## src/rtl/mem_stage_pkg.sv

```systemverilog
// Shared types for the MEM stage: funct3 encodings, FSM states and writeback mux selects.
package mem_stage_pkg;

  typedef enum logic [2:0] {
    F3_LB  = 3'b000,
    F3_LH  = 3'b001,
    F3_LW  = 3'b010,
    F3_LBU = 3'b100,
    F3_LHU = 3'b101
  } ld_funct3_e;

  typedef enum logic [2:0] {
    F3_SB = 3'b000,
    F3_SH = 3'b001,
    F3_SW = 3'b010
  } st_funct3_e;

  typedef enum logic {
    ST_IDLE = 1'b0,
    ST_WAIT = 1'b1
  } state_t;

  localparam logic [1:0] WB_SEL_ALU = 2'd0;
  localparam logic [1:0] WB_SEL_LD  = 2'd1;
  localparam logic [1:0] WB_SEL_PC4 = 2'd2;

  // funct3[1:0] encodes the access size for both loads and stores
  function automatic logic is_misaligned(input logic [2:0] funct3, input logic [1:0] addr_lo);
    return ((funct3[1:0] == 2'b01) && addr_lo[0]) ||
           ((funct3[1:0] == 2'b10) && (addr_lo != 2'b00));
  endfunction

endpackage

```

## src/rtl/mem_stage_hs_load_extend.sv

```systemverilog
// Picks the addressed byte/half out of a raw memory word and sign- or zero-extends it.
module load_extend
  import mem_stage_pkg::*;
#(
  parameter int XLEN = 32
) (
  input  logic [XLEN-1:0] rdata,
  input  logic [1:0]      addr_lo,
  input  logic [2:0]      funct3,
  output logic [XLEN-1:0] result
);

  logic [7:0]  byte_sel;
  logic [15:0] half_sel;

  always_comb begin
    byte_sel = rdata[{addr_lo, 3'b000} +: 8];
    half_sel = rdata[{addr_lo[1], 4'b0000} +: 16];
    case (funct3)
      F3_LB:   result = {{(XLEN-8){byte_sel[7]}}, byte_sel};
      F3_LH:   result = {{(XLEN-16){half_sel[15]}}, half_sel};
      F3_LBU:  result = {{(XLEN-8){1'b0}}, byte_sel};
      F3_LHU:  result = {{(XLEN-16){1'b0}}, half_sel};
      default: result = rdata;
    endcase
  end

endmodule

```

## src/rtl/mem_stage_hs.sv

```systemverilog
// MEM->WB pipeline stage: data-memory handshake with timeout, store lane steering,
// load alignment and the registered WB payload.
//   state   | meaning
//   ST_IDLE | no access outstanding; request issued combinationally for a new mem op
//   ST_WAIT | request held from latched addr/data/be until ack or timeout
module mem_stage_hs
  import mem_stage_pkg::*;
#(
  parameter int XLEN    = 32,
  parameter int NUM_HEX = 8,
  parameter int HEX_W   = 7,
  parameter int TMO_W   = 4
) (
  input  logic                     i_clk,
  input  logic                     i_reset_n,
  input  logic                     i_valid,
  output logic                     o_ready,
  input  logic                     i_flush,
  input  logic [XLEN-1:0]          i_inst,
  input  logic [XLEN-1:0]          i_pc,
  input  logic [XLEN-1:0]          i_alu_data,
  input  logic [XLEN-1:0]          i_rs2_data,
  input  logic                     i_lsu_wren,
  input  logic                     i_lsu_rden,
  input  logic [2:0]               i_slt_sl,
  input  logic [1:0]               i_wb_sel,
  input  logic                     i_rd_wren,
  input  logic [NUM_HEX*HEX_W-1:0] i_io_hex,
  output logic                     o_dmem_req,
  output logic                     o_dmem_we,
  output logic [XLEN-1:0]          o_dmem_addr,
  output logic [XLEN-1:0]          o_dmem_wdata,
  output logic [3:0]               o_dmem_be,
  input  logic                     i_dmem_ack,
  input  logic [XLEN-1:0]          i_dmem_rdata,
  output logic [4:0]               o_fwd_rd_addr,
  output logic                     o_fwd_valid,
  output logic                     o_wb_valid,
  output logic [XLEN-1:0]          o_wb_pc_add4,
  output logic [XLEN-1:0]          o_wb_alu_data,
  output logic [XLEN-1:0]          o_wb_ld_data,
  output logic [XLEN-1:0]          o_wb_inst,
  output logic [1:0]               o_wb_sel,
  output logic                     o_wb_rd_wren,
  output logic [NUM_HEX*HEX_W-1:0] o_io_hex,
  output logic                     o_misalign,
  output logic                     o_bus_err
);

  localparam logic [TMO_W-1:0] CNT_MAX = '1;

  state_t           state_q, state_d;
  logic [TMO_W-1:0] cnt_q;
  logic             flush_q;
  logic [XLEN-1:0]  addr_q, wdata_q;
  logic [3:0]       be_q;
  logic             we_q;
  logic [2:0]       f3_q;

  logic             mem_op, misaligned, ack, timeout, done, mis_drop, wb_valid_d;
  logic             in_wait;
  logic [3:0]       st_be;
  logic [XLEN-1:0]  st_wdata, ld_ext;

  assign mem_op     = i_valid & (i_lsu_wren | i_lsu_rden);
  assign misaligned = is_misaligned(i_slt_sl, i_alu_data[1:0]);
  assign in_wait    = (state_q == ST_WAIT);

  assign o_fwd_rd_addr = i_inst[11:7];
  assign o_fwd_valid   = i_valid & i_rd_wren & (i_inst[11:7] != 5'd0) & ~i_lsu_rden;

  always_comb begin
    st_be    = 4'b1111;
    st_wdata = i_rs2_data;
    case (i_slt_sl)
      F3_SB: begin
        st_be    = 4'b0001 << i_alu_data[1:0];
        st_wdata = {(XLEN/8){i_rs2_data[7:0]}};
      end
      F3_SH: begin
        st_be    = 4'b0011 << i_alu_data[1:0];
        st_wdata = {(XLEN/16){i_rs2_data[15:0]}};
      end
      default: ;
    endcase
  end

  // in WAIT the bus sees the values captured at issue, not the live EX inputs
  assign o_dmem_addr  = in_wait ? {addr_q[XLEN-1:2], 2'b00} : {i_alu_data[XLEN-1:2], 2'b00};
  assign o_dmem_we    = in_wait ? we_q    : i_lsu_wren;
  assign o_dmem_wdata = in_wait ? wdata_q : st_wdata;
  assign o_dmem_be    = in_wait ? be_q    : st_be;

  load_extend #(.XLEN(XLEN)) u_load_extend (
    .rdata   (i_dmem_rdata),
    .addr_lo (in_wait ? addr_q[1:0] : i_alu_data[1:0]),
    .funct3  (in_wait ? f3_q : i_slt_sl),
    .result  (ld_ext)
  );

  always_comb begin
    state_d    = state_q;
    o_dmem_req = 1'b0;
    ack        = 1'b0;
    timeout    = 1'b0;
    mis_drop   = 1'b0;
    done       = 1'b1;
    wb_valid_d = 1'b0;
    case (state_q)
      ST_IDLE: begin
        if (mem_op && !i_flush) begin
          if (misaligned) begin
            mis_drop = 1'b1;
          end else begin
            o_dmem_req = 1'b1;
            ack        = i_dmem_ack;
            done       = i_dmem_ack;
            if (!i_dmem_ack) state_d = ST_WAIT;
          end
        end
        wb_valid_d = i_valid & ~i_flush & ~mis_drop;
      end
      ST_WAIT: begin
        o_dmem_req = 1'b1;
        ack        = i_dmem_ack;
        timeout    = !i_dmem_ack && (cnt_q == CNT_MAX);
        done       = ack | timeout;
        if (done) state_d = ST_IDLE;
        wb_valid_d = i_valid & ~flush_q & ~i_flush & ~timeout;
      end
      default: state_d = ST_IDLE;
    endcase
  end

  assign o_ready = done;

  always_ff @(posedge i_clk) begin
    if (!i_reset_n) begin
      state_q       <= ST_IDLE;
      cnt_q         <= '0;
      flush_q       <= 1'b0;
      addr_q        <= '0;
      wdata_q       <= '0;
      be_q          <= '0;
      we_q          <= 1'b0;
      f3_q          <= '0;
      o_wb_valid    <= 1'b0;
      o_wb_pc_add4  <= '0;
      o_wb_alu_data <= '0;
      o_wb_ld_data  <= '0;
      o_wb_inst     <= '0;
      o_wb_sel      <= '0;
      o_wb_rd_wren  <= 1'b0;
      o_io_hex      <= '0;
      o_misalign    <= 1'b0;
      o_bus_err     <= 1'b0;
    end else begin
      state_q    <= state_d;
      o_io_hex   <= i_io_hex;
      o_misalign <= mis_drop;
      if (timeout) o_bus_err <= 1'b1;

      if (!in_wait && state_d == ST_WAIT) begin
        cnt_q   <= TMO_W'(1);
        flush_q <= 1'b0;
        addr_q  <= i_alu_data;
        wdata_q <= st_wdata;
        be_q    <= st_be;
        we_q    <= i_lsu_wren;
        f3_q    <= i_slt_sl;
      end else if (in_wait) begin
        cnt_q   <= done ? '0 : cnt_q + TMO_W'(1);
        flush_q <= done ? 1'b0 : (flush_q | i_flush);
      end

      if (done) begin
        o_wb_valid    <= wb_valid_d;
        o_wb_rd_wren  <= wb_valid_d & i_rd_wren;
        o_wb_pc_add4  <= i_pc + XLEN'(4);
        o_wb_alu_data <= i_alu_data;
        o_wb_ld_data  <= ack ? ld_ext : '0;
        o_wb_inst     <= i_inst;
        o_wb_sel      <= i_wb_sel;
      end else begin
        o_wb_valid   <= 1'b0;
        o_wb_rd_wren <= 1'b0;
      end
    end
  end

endmodule

```

## config.mk

```make
export PLATFORM = ihp-sg13g2
export DESIGN_NAME = mem_stage_hs
export DESIGN_NICKNAME = d
export VERILOG_FILES = /design/src/rtl/mem_stage_pkg.sv /design/src/rtl/mem_stage_hs_load_extend.sv /design/src/rtl/mem_stage_hs.sv
export SDC_FILE = /design/constraint.sdc
export NUM_CORES = 1
export LEC_CHECK = 0
export BUFFER_PORTS_ARGS = -buffer_cell sg13g2_buf_2
export CAP_MARGIN = 20
export CORE_MARGIN = 20
export CORE_UTILIZATION = 27
export DETAILED_ROUTE_END_ITERATION = 10
export SLEW_MARGIN = 0
export SYNTH_ARGS = -nofsm -noshare
export SYNTH_HDL_FRONTEND = slang
export SYNTH_HIERARCHICAL = 1
export SYNTH_SLANG_ARGS = --single-unit
```

## constraint.sdc

```tcl
create_clock -name i_clk -period 2 [get_ports i_clk]
set_clock_uncertainty 0.05 [all_clocks]
set_input_delay 0.1 -clock i_clk [delete_from_list [all_inputs] [get_ports i_clk]]
set_output_delay 0.1 -clock i_clk [all_outputs]
set_load 0.005 [all_outputs]
```

# Yosys cells after proc, flatten, opt, wreduce, memory -nomap -nowiden
# Cells that the tools add are included.
# word_totals
ramBits	0
memories	0
latch_bits	0
rom_bits	0
inputBits	229
reg_bits	268
# op_classes
n_shift	4
n_addsub	2
n_bitwise	20
magnitude_cmp	0
n_reduce_logical	17
eq_ne	7
div_mod_pow	0
mul	0
mux	33
# op_table
operator	n
$pmux 32 s4	1
$mux 32	3
$pmux 32 s2	1
$add 32x3->32 const B	1
$shiftx 32x6->16	1
$shiftx 32x6->8	1
$mux 1	18
$and 1x1->1	10
$pmux 1 s2	5
$mux 4	2
$pmux 4 s2	1
$not 1->1	7
$eq 3x1->1 const B	2
$eq 3x3->1 const B	2
$logic_not 3->1	2
$logic_and 1x1->1	5
$reduce_bool 5->1	1
$add 4x1->4 const B	1
$eq 4x4->1 const B	1
$reduce_bool 2->1	2
$reduce_or 2->1	2
$shl 1x2->4 const A	1
$shl 2x2->4 const A	1
$logic_not 1->1	3
other kinds (7)	9

# Logic depth before layout (Yosys ltp)
# Gate-level depths: netlist (run 1).
# depth
word_depth	10
ltp_mapped	14

# Modules after synthesis
# The synthesis (run 1) kept the hierarchy.
# by_module_without_submodules
mod	n_inst	area_per_inst_um2	cells_per_inst
mem_stage_hs	1	22658.2	1274
load_extend	1	1216.9	127

# Worst setup path after synthesis (run 1)
# OpenSTA, ideal clock, no wires.
# synth_path
path_type	register to register
from	register state_q (netlist: in_wait)
to	register o_wb_ld_data[23]
path_stages_with_launch	14
required_ns	1.822
n_path_buf	6
slack_ns	0.211
synth_period_minus_slack_ns	1.789
t_arrival_ns	1.611
setup_time_ns	0.128
cell_sequence	dfrbpq_1 > buf_2 > buf_1 > buf_1 > mux2_1 > buf_8 > nor3_1 > nand2_1 > a21o_1 > buf_8 > buf_16 > o21ai_1 > nand2_1 > o21ai_1
# synth_between
elab_chain_len	4
word_cells_on_any_way	13
cone_classes	eq/ne: 3; shift: 2; mux: 6; bitwise: 1; reduce/logical: 1
# synth_lines
item	line_no	rtl
start, declared	mem_stage_hs.sv:52	state_t state_q, state_d;
start signal, assigned	mem_stage_hs.sv:158	state_q <= state_d;
$mux 2 / $mux 3 (equally long branches)	mem_stage_hs.sv:96, mem_stage_hs.sv:97	
$shiftx 32x6->16 (tied with other cells)	mem_stage_hs_load_extend.sv:18	half_sel = rdata[{addr_lo[1], 4'b0000} +: 16];
$pmux 32 s4 *	mem_stage_hs_load_extend.sv:19	case (funct3)
via ld_ext[23]	mem_stage_hs.sv:63	logic [XLEN-1:0] st_wdata, ld_ext;
$mux 32 *	mem_stage_hs.sv:181	o_wb_ld_data <= ack ? ld_ext : '0;
end signal, assigned	mem_stage_hs.sv:181	
end, declared	mem_stage_hs.sv:41	output logic [XLEN-1:0] o_wb_ld_data,
# The timed path passes the listed nets; every way through them passes the cells marked *.
# A chain may end at the register's enable or synchronous reset.

# Final worst setup path (run 1)
# layout_path
from	input i_alu_data[1]
to	register o_wb_ld_data[4]
# layout_between
word_cells_on_any_way	14
cone_classes	shift: 2; mux: 9; reduce/logical: 3
# layout_lines
item	line_no	rtl
start, declared	mem_stage_hs.sv:21	input logic [XLEN-1:0] i_alu_data,
$mux 2 *	mem_stage_hs.sv:96	.addr_lo (in_wait ? addr_q[1:0] : i_alu_data[1:0]),
$shiftx 32x6->16 / $shiftx 32x6->8 (equally long branches)	mem_stage_hs_load_extend.sv:18, mem_stage_hs_load_extend.sv:17	
$pmux 32 s4 *	mem_stage_hs_load_extend.sv:19	
via ld_ext[4]	mem_stage_hs.sv:63	
$mux 32 *	mem_stage_hs.sv:181	
# Marks and branches as above.

==> summary.txt, run 1 <==
STA
  – Tcrit/Tclk final: 95.4%
  – Worst setup margin: 0.0921 ns
  – Final setup viols: 0
  – FMAX: 524 MHz
  – Post-route setup TNS: 0 ns
  – Max-fanout violation count: 0
  – Max-slew headroom: 83.0%
  – Minimum clock period: 1.91 ns
  – Worst Tran Pin Value: 0.426 ns
  – Fin. Hold Viols: 0
  – Final hold slack: 0.0592 ns
  – Slew Limit Fails: 0
  – RSZ-0062 raised after global routing: true

Drt
  – Vias post-DR: 12,656
  – Drt drc: 0
  – TritonRoute pass-1 iters: 4
  – Routed Antenna Nets: 0
  – Drt wl/cell: 29.7 µm
  – DR vias/cell: 5.26
  – Final WL: 71,500 µm
  – Initial DRC count: 649

Final layout
  – Area grow syn2layout: 47.1%
  – Commonest non-fill, non-tap cell in the layout: buf_2
  – Ant diodes: 0
  – Share of layout cells above drive strength 1: 23.7%
  – Filler Cell Count: 5,293
  – NumNets Final: 2,631
  – Fin cells: 2,407
  – Most frequent cells in the layout: buf_2 (504), dfrbpq_1 (268), tiehi (268)
  – Final instance area: 0.0351 mm²
  – Final Util: 40.6%

Synthesis
  – Gate count of the mapped netlist: 1,401
  – Simple-gate share of the synthesized area: 19.1%
  – Main combinational cell family by area after synthesis: simple AND/OR/NAND/NOR gates
  – Seq/Total Area, Yosys: 55.0%
  – Post-synthesis compound-gate area fraction: 10.6%
  – Leading area contributor after synthesis: dfrbpq_1
  – Cell Area, Synth: 0.0239 mm²
  – Yosys top cell area share: 55.0%
  – Largest cells by area after synthesis: dfrbpq_1 (55%), nand2_1 (7.6%), mux2_1 (6.8%), a21oi_1 (6.1%), o21ai_1 (3.2%)
  – Warnings from Yosys: 4
  – Library cells used by synthesis: 35
  – Xor and xnor area share after synthesis: 1.95%
  – #FFs+latches synth: 268
  – Post-synthesis mux area share: 6.76%
  – Avg Inst Size Synth: 17.0 µm²

Power
  – P_leak: 3460 nW
  – Tot Pwr: 14.3 mW
  – Worst IR Drop VDD: 7180 µV
  – Power per cell area: 406 mW/mm²

Clock tree
  – Num CTS Buffers: 43
  – Worst-Skew Late Latency: 0.27 ns
  – Max Buffers Root-to-Sink: 3
  – CTS tree: done
  – Reg clk slew, reported paths: 0.03 ns
  – CTS Sinks: 268
  – CTS root buffer: buf_16
  – H-tree depth: 3

Place
  – Routability cong.: 0.604
  – Post-DP HPWL: 57,100 µm
  – Port buffer count: 493
  – Area after DPL: 0.0303 mm²
  – Dpl cells: 2,198
  – Pre-CTS setup slack: 0.252 ns

Global routing
  – GRT Util Overall: 7.90%
  – First-pass GRT wire length: 102,000 µm
  – Largest net degree at the start of global routing: 9
  – Vias in the first global route: 13,267
  – Antenna violations before repair: 0
  – Gr ovfl total: 0

Die
  – Starting density of the core: 27.6%
  – Die Width: 337 µm
  – Core ar.: 0.0865 mm²
  – Rows: 77
  – IO Count: 496
  – Tapcell count: 0
  – Die height: 337 µm
  – Full die area: 0.114 mm²

Setup path
  – Crit Path Category: in -> reg
  – Crit path from: i_alu_data[1]
  – Slowest cell on crit path: dlygate4sd3_1
  – Critical Path End Type: register
  – Critical Path AT: 2.00 ns
  – Critical Path, Cell by Cell: dlygate4sd3_1 -> buf_2 -> inv_1 -> o21ai_1 -> buf_1 -> buf_1 -> nor2b_1 -> nand3b_1 -> o21ai_1 -> a22oi_1 -> nand2_1 -> o21ai_1
  – Worst R2R Start: in_wait
  – Worst endpoint required time: 2.09 ns
  – CP most frequent cell: o21ai_1
  – Critical Path Max Stage Delay: 0.37 ns
  – Setup crit start kind: input pin
  – CP max FO: 8

Status
  – Status: completed

Worst hold path
  – Hold Path Class: in -> reg
  – Hold Crit Start: i_pc[3]

Flow run
  – Max_cap viols: 0
## state kept, by name (all words and copies together), names as in the netlist, 2 cells and up
| signal | cells |
|---|---|
| addr_q | 32 |
| be_q | 4 |
| cnt_q | 4 |
| f3_q | 3 |
| o_io_hex | 56 |
| o_wb_alu_data | 32 |
| o_wb_inst | 32 |
| o_wb_ld_data | 32 |
| o_wb_pc_add4 | 32 |
| o_wb_sel | 2 |
| wdata_q | 32 |
## final timing paths
| kind | endpoint | slack [ns] | cells past startpoint |
|---|---|---|---|
| min reg2reg | flush_q | 0.23 | 2 |
| max reg2reg | o_wb_ld_data[4] | 0.27 | 9 |
| max | o_wb_ld_data[4] | 0.09 | 12 |
| min | o_wb_pc_add4[3] | 0.06 | 4 |
## per-layer routing
layer | GRT usage [%] | up-vias | wire length (µm)
Metal4 | 0.164 | 4 | 1690
Metal2 | 19.1 | 5842 | 37400
Metal5 | 0 | - | 12
Metal1 | - | 6541 | -
Metal3 | 12.9 | 269 | 32400
## critical path, delay by kind of cell
kind,cells,cell delay (ns)
compound gates,4,0.59
buf+inv,5,1.03
simple gates,3,0.28
## report_power, final
part / internal (mW) / switching (mW)
combinational: 0.686 / 0.654
clock: 3.57 / 1.75
sequential: 7.52 / 0.0789
## synthesized netlist by cell type
library cell and instances:
dfrbpq_1 268, nand2_1 250, a21oi_1 160, mux2_1 89
o21ai_1 85, inv_1 74, and2_1 59, buf_1 58
nand2b_1 58, nor2_1 58, nor2b_1 37, nor3_1 35
buf_2 27, nand3_1 22, buf_4 17, xor2_1 17
a22oi_1 15, xnor2_1 15, a21o_1 10, nand4_1 8
buf_8 7, nand3b_1 7, nor3_2 4, and4_1 3
nor4_1 3, a21oi_2 2, and3_1 2, inv_2 2
nor2b_2 2, or2_1 2, buf_16 1, nor4_2 1
or3_1 1, tiehi 1, tielo 1
## final cells by class
type	count	area (µm²)	share of cell area (%)
Clock buffer	49	2220	6.33
Clock inverter	1	10.9	0.0310
Inverter	76	417	1.19
Multi-Input combinational cell	945	9200	26.2
Sequential cell	268	13100	37.4
Tie cell	270	1960	5.58
Timing Repair Buffer	798	8190	23.3
## kinds of logic (layout without fill, tap and decap cells)
logic type | count (synthesis) | in the layout
AO/OA/AOI/OAI | 272 | 272
AND/OR/NAND/NOR | 552 | 552
multiplexers | 89 | 89
buffers and inverters | 186 | 924
other | 2 | 270
XOR/XNOR | 32 | 32
flip-flops | 268 | 268
## timing repair
item | 4_1_cts | 5_1_grt
hold endpoints to repair | 191 | 0
setup buffers | 0 | 0
gates resized for setup | 0 | 4
hold buffers | 159 | 0
setup endpoints to repair | 0 | 18
Note: power is estimated with default switching activity, not from simulation.
==> inputs of run 2 (changes only) <==
--- a/config.mk
+++ b/config.mk
@@ -10,6 +10,8 @@
 export CORE_MARGIN = 20
 export CORE_UTILIZATION = 27
 export DETAILED_ROUTE_END_ITERATION = 10
+export SETUP_SLACK_MARGIN = 0.1
+export SKIP_CTS_REPAIR_TIMING = 1
 export SLEW_MARGIN = 0
 export SYNTH_ARGS = -nofsm -noshare
 export SYNTH_HDL_FRONTEND = slang
==> constraint.sdc (replaced) <==
create_clock -name i_clk -period 1.7 [get_ports i_clk]
set_clock_uncertainty 0.05 [all_clocks]
set_input_delay 0.085 -clock i_clk [delete_from_list [all_inputs] [get_ports i_clk]]
set_output_delay 0.085 -clock i_clk [all_outputs]
set_load 0.005 [all_outputs]
==> run 2 against run 1 <==
Routed wire length increased by 0.22%. First-iteration DRC count grew 3.9%. Clock power is 18% higher. Sequential cell count unchanged. Critical path depth is 3 lower. Via count up 0.30%. Non-clock buffer count grew 24. Global-route usage decreased by 0.37 points. Sequential power increased by 18%. Hold slack got worse by 0.019 ns. Core utilization is 0.43 points higher. Critical path type unchanged. Largest power group unchanged.
==> summary.txt, run 2 (synthesis results as in run 1) <==
Status
  – Status: completed

Flow run
  – Max_cap viols: 0

Setup path
  – Top Family by Delay on Critical Path: simple AND/OR/NAND/NOR gates
  – Worst endpoint required time: 1.79 ns
  – Critical Path Max Stage Delay: 0.37 ns
  – CP most frequent cell: nand3_1
  – Slowest cell on crit path: dlygate4sd3_1
  – Critical Path, Cell by Cell: dlygate4sd3_1 -> buf_2 -> nand3_1 -> nor4_2 -> nand3_1 -> buf_1 -> nor3_2 -> xnor2_1 -> a21oi_1
  – Critical Path End Type: register
  – Crit Path Category: in -> reg
  – Setup crit start kind: input pin
  – Critical Path AT: 1.69 ns
  – Buf+Inv Stages, Crit Path: 3
  – CP max FO: 5

STA
  – Max-slew headroom: 85.9%
  – Worst setup margin: 0.105 ns
  – Final hold slack: 0.0400 ns
  – RSZ-0062 raised after global routing: false
  – Minimum clock period: 1.60 ns
  – Post-route setup TNS: 0 ns
  – Tcrit/Tclk final: 93.8%
  – Max-fanout violation count: 0
  – Fin. Hold Viols: 0
  – FMAX: 627 MHz
  – Slew Limit Fails: 0
  – Worst Tran Pin Value: 0.352 ns
  – Final setup viols: 0

Place
  – Area after DPL: 0.0305 mm²
  – Pre-CTS setup slack: 0.0513 ns
  – Post-DP HPWL: 57,200 µm
  – Dpl cells: 2,210
  – Port buffer count: 493
  – Routability cong.: 0.599

Global routing
  – GRT Util Overall: 7.53%
  – First-pass GRT wire length: 97,100 µm
  – Largest net degree at the start of global routing: 9
  – Gr ovfl total: 0
  – Vias in the first global route: 12,595
  – Antenna violations before repair: 0

Die
  – Rows: 77
  – Die Width: 337 µm
  – Core ar.: 0.0865 mm²
  – Starting density of the core: 27.6%
  – Full die area: 0.114 mm²
  – Die height: 337 µm
  – IO Count: 496
  – Tapcell count: 0

Drt
  – DR vias/cell: 5.22
  – Initial DRC count: 674
  – Routed Antenna Nets: 0
  – Drt drc: 0
  – Drt wl/cell: 29.5 µm
  – Final WL: 71,700 µm
  – TritonRoute pass-1 iters: 5
  – Vias post-DR: 12,694

Clock tree
  – CTS root buffer: buf_16
  – Num CTS Buffers: 43
  – Max Buffers Root-to-Sink: 3
  – H-tree depth: 3
  – CTS tree: done
  – CTS Sinks: 268
  – Reg clk slew, reported paths: 0.02 ns
  – Worst-Skew Late Latency: 0.27 ns

Final layout
  – Share of layout cells above drive strength 1: 24.5%
  – Multi-input logic area: 0.00920 mm²
  – Most frequent cells in the layout: buf_2 (510), tiehi (268), dfrbpq_1 (267)
  – NumNets Final: 2,655
  – Area grow syn2layout: 48.7%
  – Ant diodes: 0
  – Fin cells: 2,431
  – Commonest non-fill, non-tap cell in the layout: buf_2
  – Register area: 0.0131 mm²
  – Max reg flops: 56
  – Final instance area: 0.0355 mm²
  – Filler Cell Count: 5,233
  – Biggest register: o_io_hex
  – Final Util: 41.1%

Power
  – P_leak: 3450 nW
  – Worst IR Drop VDD: 11,100 µV
  – Power per cell area: 473 mW/mm²
  – Tot Pwr: 16.8 mW

Worst hold path
  – Hold Path Class: in -> reg
==> run 2: worst paths after layout <==
path                   startpoint               end  slack, ns  cells past startpoint
setup / recovery         i_pc[12]  o_wb_pc_add4[29]       0.10                      9
hold / removal    i_dmem_rdata[0]   o_wb_ld_data[0]       0.04                      5
setup reg to reg          in_wait   o_wb_ld_data[3]       0.18                      9
hold reg to reg           flush_q           flush_q       0.24                      2
==> run 2: routing by layer <==
layer,vias to the layer above,wire length (µm),track usage (%)
Metal3,257,32000,12.8
Metal5,-,8,0
Metal2,5839,38000,17.6
Metal1,6595,-,-
Metal4,3,1610,0.149
==> run 2: area by class of cell <==
| cell class | count | area share, % |
|---|---|---|
| sequential | 268 | 37.0 |
| inverter | 76 | 1.19 |
| timing repair buffer | 822 | 24.1 |
| clock buffer | 49 | 6.26 |
| multi-input combinational | 945 | 25.9 |
| clock inverter | 1 | 0.0307 |
| tie | 270 | 5.52 |
==> run 2: power by group <==
group | total, mW | internal [mW] | switching [mW]
combinational | 1.61 | 0.831 | 0.778
sequential | 8.94 | 8.85 | 0.0915
clock | 6.24 | 4.19 | 2.04
total | 16.8 | 13.9 | 2.91
==> run 2: tightest hold or removal path: cells and delay by family <==
family / cells / cell delay [ns]
simple gates: 1 / 0.04
compound gates: 2 / 0.11
buf+inv: 2 / 0.09
==> inputs of run 3 (changes only) <==
--- a/config.mk
+++ b/config.mk
@@ -7,9 +7,11 @@
 export LEC_CHECK = 0
 export BUFFER_PORTS_ARGS = -buffer_cell sg13g2_buf_2
 export CAP_MARGIN = 20
+export CORE_ASPECT_RATIO = 1.5
 export CORE_MARGIN = 20
-export CORE_UTILIZATION = 27
+export CORE_UTILIZATION = 47
 export DETAILED_ROUTE_END_ITERATION = 10
+export PLACE_DENSITY = 0.79
 export SETUP_SLACK_MARGIN = 0.1
 export SKIP_CTS_REPAIR_TIMING = 1
 export SLEW_MARGIN = 0
==> run 3 against run 2 <==
Worst setup slack lost 0.0060 ns. Maximum frequency shrank 0.38%. Largest power group unchanged. Routed wire length grew 9.3%. Critical path type is now reg -> reg. Largest cell class unchanged. Via count grew 11%. Critical endpoint is now o_wb_ld_data[13].
==> summary.txt, run 3 (synthesis results as in run 1) <==
Status
  – Status: completed

Die
  – Die Width: 224 µm
  – Rows: 72
  – Tapcell count: 0
  – Core ar.: 0.0500 mm²
  – Starting density of the core: 47.7%
  – Die height: 316 µm
  – Full die area: 0.0708 mm²
  – IO Count: 496

Power
  – Pint: 13.5 mW
  – Worst IR Drop VDD: 10,000 µV
  – P_leak: 1230 nW
  – Clock power share: 35.5%
  – Sequential share of power: 54.3%
  – Sw power: 2.99 mW
  – Power per cell area: 463 mW/mm²
  – Switching Share: 18.1%
  – Logic pwr share: 10.3%

Clock tree
  – Worst-Skew Late Latency: 0.31 ns
  – Num CTS Buffers: 43
  – H-tree depth: 3
  – CTS root buffer: buf_8
  – Reg clk slew, reported paths: 0.03 ns
  – Max Buffers Root-to-Sink: 3
  – CTS tree: done
  – CTS Sinks: 268

Drt
  – Drt drc: 0
  – DR vias/cell: 5.76
  – Vias post-DR: 14,093
  – TritonRoute pass-1 iters: 5
  – Routed Antenna Nets: 0
  – Initial DRC count: 1,085
  – Final WL: 78,400 µm
  – Drt wl/cell: 32.0 µm

STA
  – FMAX: 624 MHz
  – Worst Tran Pin Value: 0.459 ns
  – Max-slew headroom: 81.7%
  – Slew Limit Fails: 0
  – Fin. Hold Viols: 0
  – Worst setup margin: 0.0986 ns
  – Minimum clock period: 1.60 ns
  – Tcrit/Tclk final: 94.2%
  – Post-route setup TNS: 0 ns
  – Final setup viols: 0
  – Max-fanout violation count: 0
  – RSZ-0062 raised after global routing: false

Setup path
  – Worst endpoint required time: 1.82 ns
  – Slowest cell on crit path: dfrbpq_2
  – Critical Path AT: 1.72 ns
  – Critical Path, Cell by Cell: buf_8 -> o21ai_1 -> buf_1 -> buf_1 -> nor2b_1 -> a21o_1 -> a22oi_1 -> nand2_1 -> nand2_1 -> o21ai_1
  – Crit Path Category: reg -> reg
  – Critical Path Max Stage Delay: 0.20 ns
  – Critical Path End Type: register
  – R2R depth: 10
  – Setup crit start kind: register
  – CP max FO: 8

Final layout
  – NumNets Final: 2,670
  – Area grow syn2layout: 49.0%
  – Most frequent cells in the layout: buf_2 (507), tiehi (268), dfrbpq_1 (266)
  – Biggest register: o_io_hex
  – Commonest non-fill, non-tap cell in the layout: buf_2
  – Ant diodes: 0
  – Share of layout cells above drive strength 1: 24.3%
  – Multi-input logic area: 0.00920 mm²
  – Max reg flops: 56
  – Filler Cell Count: 2,032
  – Register area: 0.0131 mm²

Worst hold path
  – Hold Path Class: in -> reg
  – Hold Path Depth: 5

Place
  – Port buffer count: 493
  – Routability cong.: 0.662
  – Pre-CTS setup slack: 0.0894 ns
  – Post-DP HPWL: 52,600 µm

Global routing
  – GRT Util Overall: 11.6%
  – Gr ovfl total: 0
  – Largest net degree at the start of global routing: 9
  – First-pass GRT wire length: 93,400 µm
  – Antenna violations before repair: 0
  – Vias in the first global route: 12,256

Flow run
  – Max_cap viols: 0
## run 3: area by class of cell
class | instances | share of cell area (%)
tie cells | 270 | 5.51
inverters | 76 | 1.19
multi-input cells | 945 | 25.9
flip-flops and latches | 268 | 36.9
repair buffers | 837 | 24.8
clock buffers | 49 | 5.70
clock inverters | 1 | 0.0306
## run 3: layer usage
| layer | global-route usage [%] | routed length [µm] | vias up |
|---|---|---|---|
| Metal5 | 0 | 135 | - |
| Metal4 | 0.402 | 7310 | 19 |
| Metal3 | 17.7 | 31000 | 802 |
| Metal1 | - | - | 6630 |
| Metal2 | 29.8 | 40000 | 6642 |
## run 3: worst max-delay path, delay by kind of cell, from the launching register on
family                 cells  cell delay, ns
DFF                        1            0.20
buffers and inverters      3            0.49
AOI/OAI and AO/OA          4            0.49
and+or+nand+nor            3            0.23
## run 3: worst paths after layout
| check | start | end | slack, ns |
|---|---|---|---|
| setup reg to reg | in_wait | o_wb_ld_data[13] | 0.1 |
| hold / removal | i_dmem_rdata[25] | o_wb_ld_data[25] | 0.02 |
| setup / recovery | in_wait | o_wb_ld_data[13] | 0.1 |
| hold reg to reg | flush_q | flush_q | 0.23 |
## run 3: stage by stage
stage	hold WS, ns	cell area [µm²]	instances	utilization, %	power, mW
after floorplan	0.124	25800	1669	-	9.62
after global placement	0.190	30600	2218	61.2	10.3
after detailed placement	0.192	30600	2218	61.2	10.3
after CTS	-0.151	32600	2268	65.2	16.0
after global routing	-0.0200	35600	2446	71.1	16.9
final	0.0202	35600	2446	71.1	16.5
## run 3: power by group through the flow
stage,logic [mW],clock network [mW],registers [mW]
finish,1.69,5.85,8.95
global placement,1.30,0,8.99
CTS,1.34,5.77,8.93
detailed placement,1.32,0,9.00
floorplan,0.636,0,8.98
global route,1.81,6.09,8.96
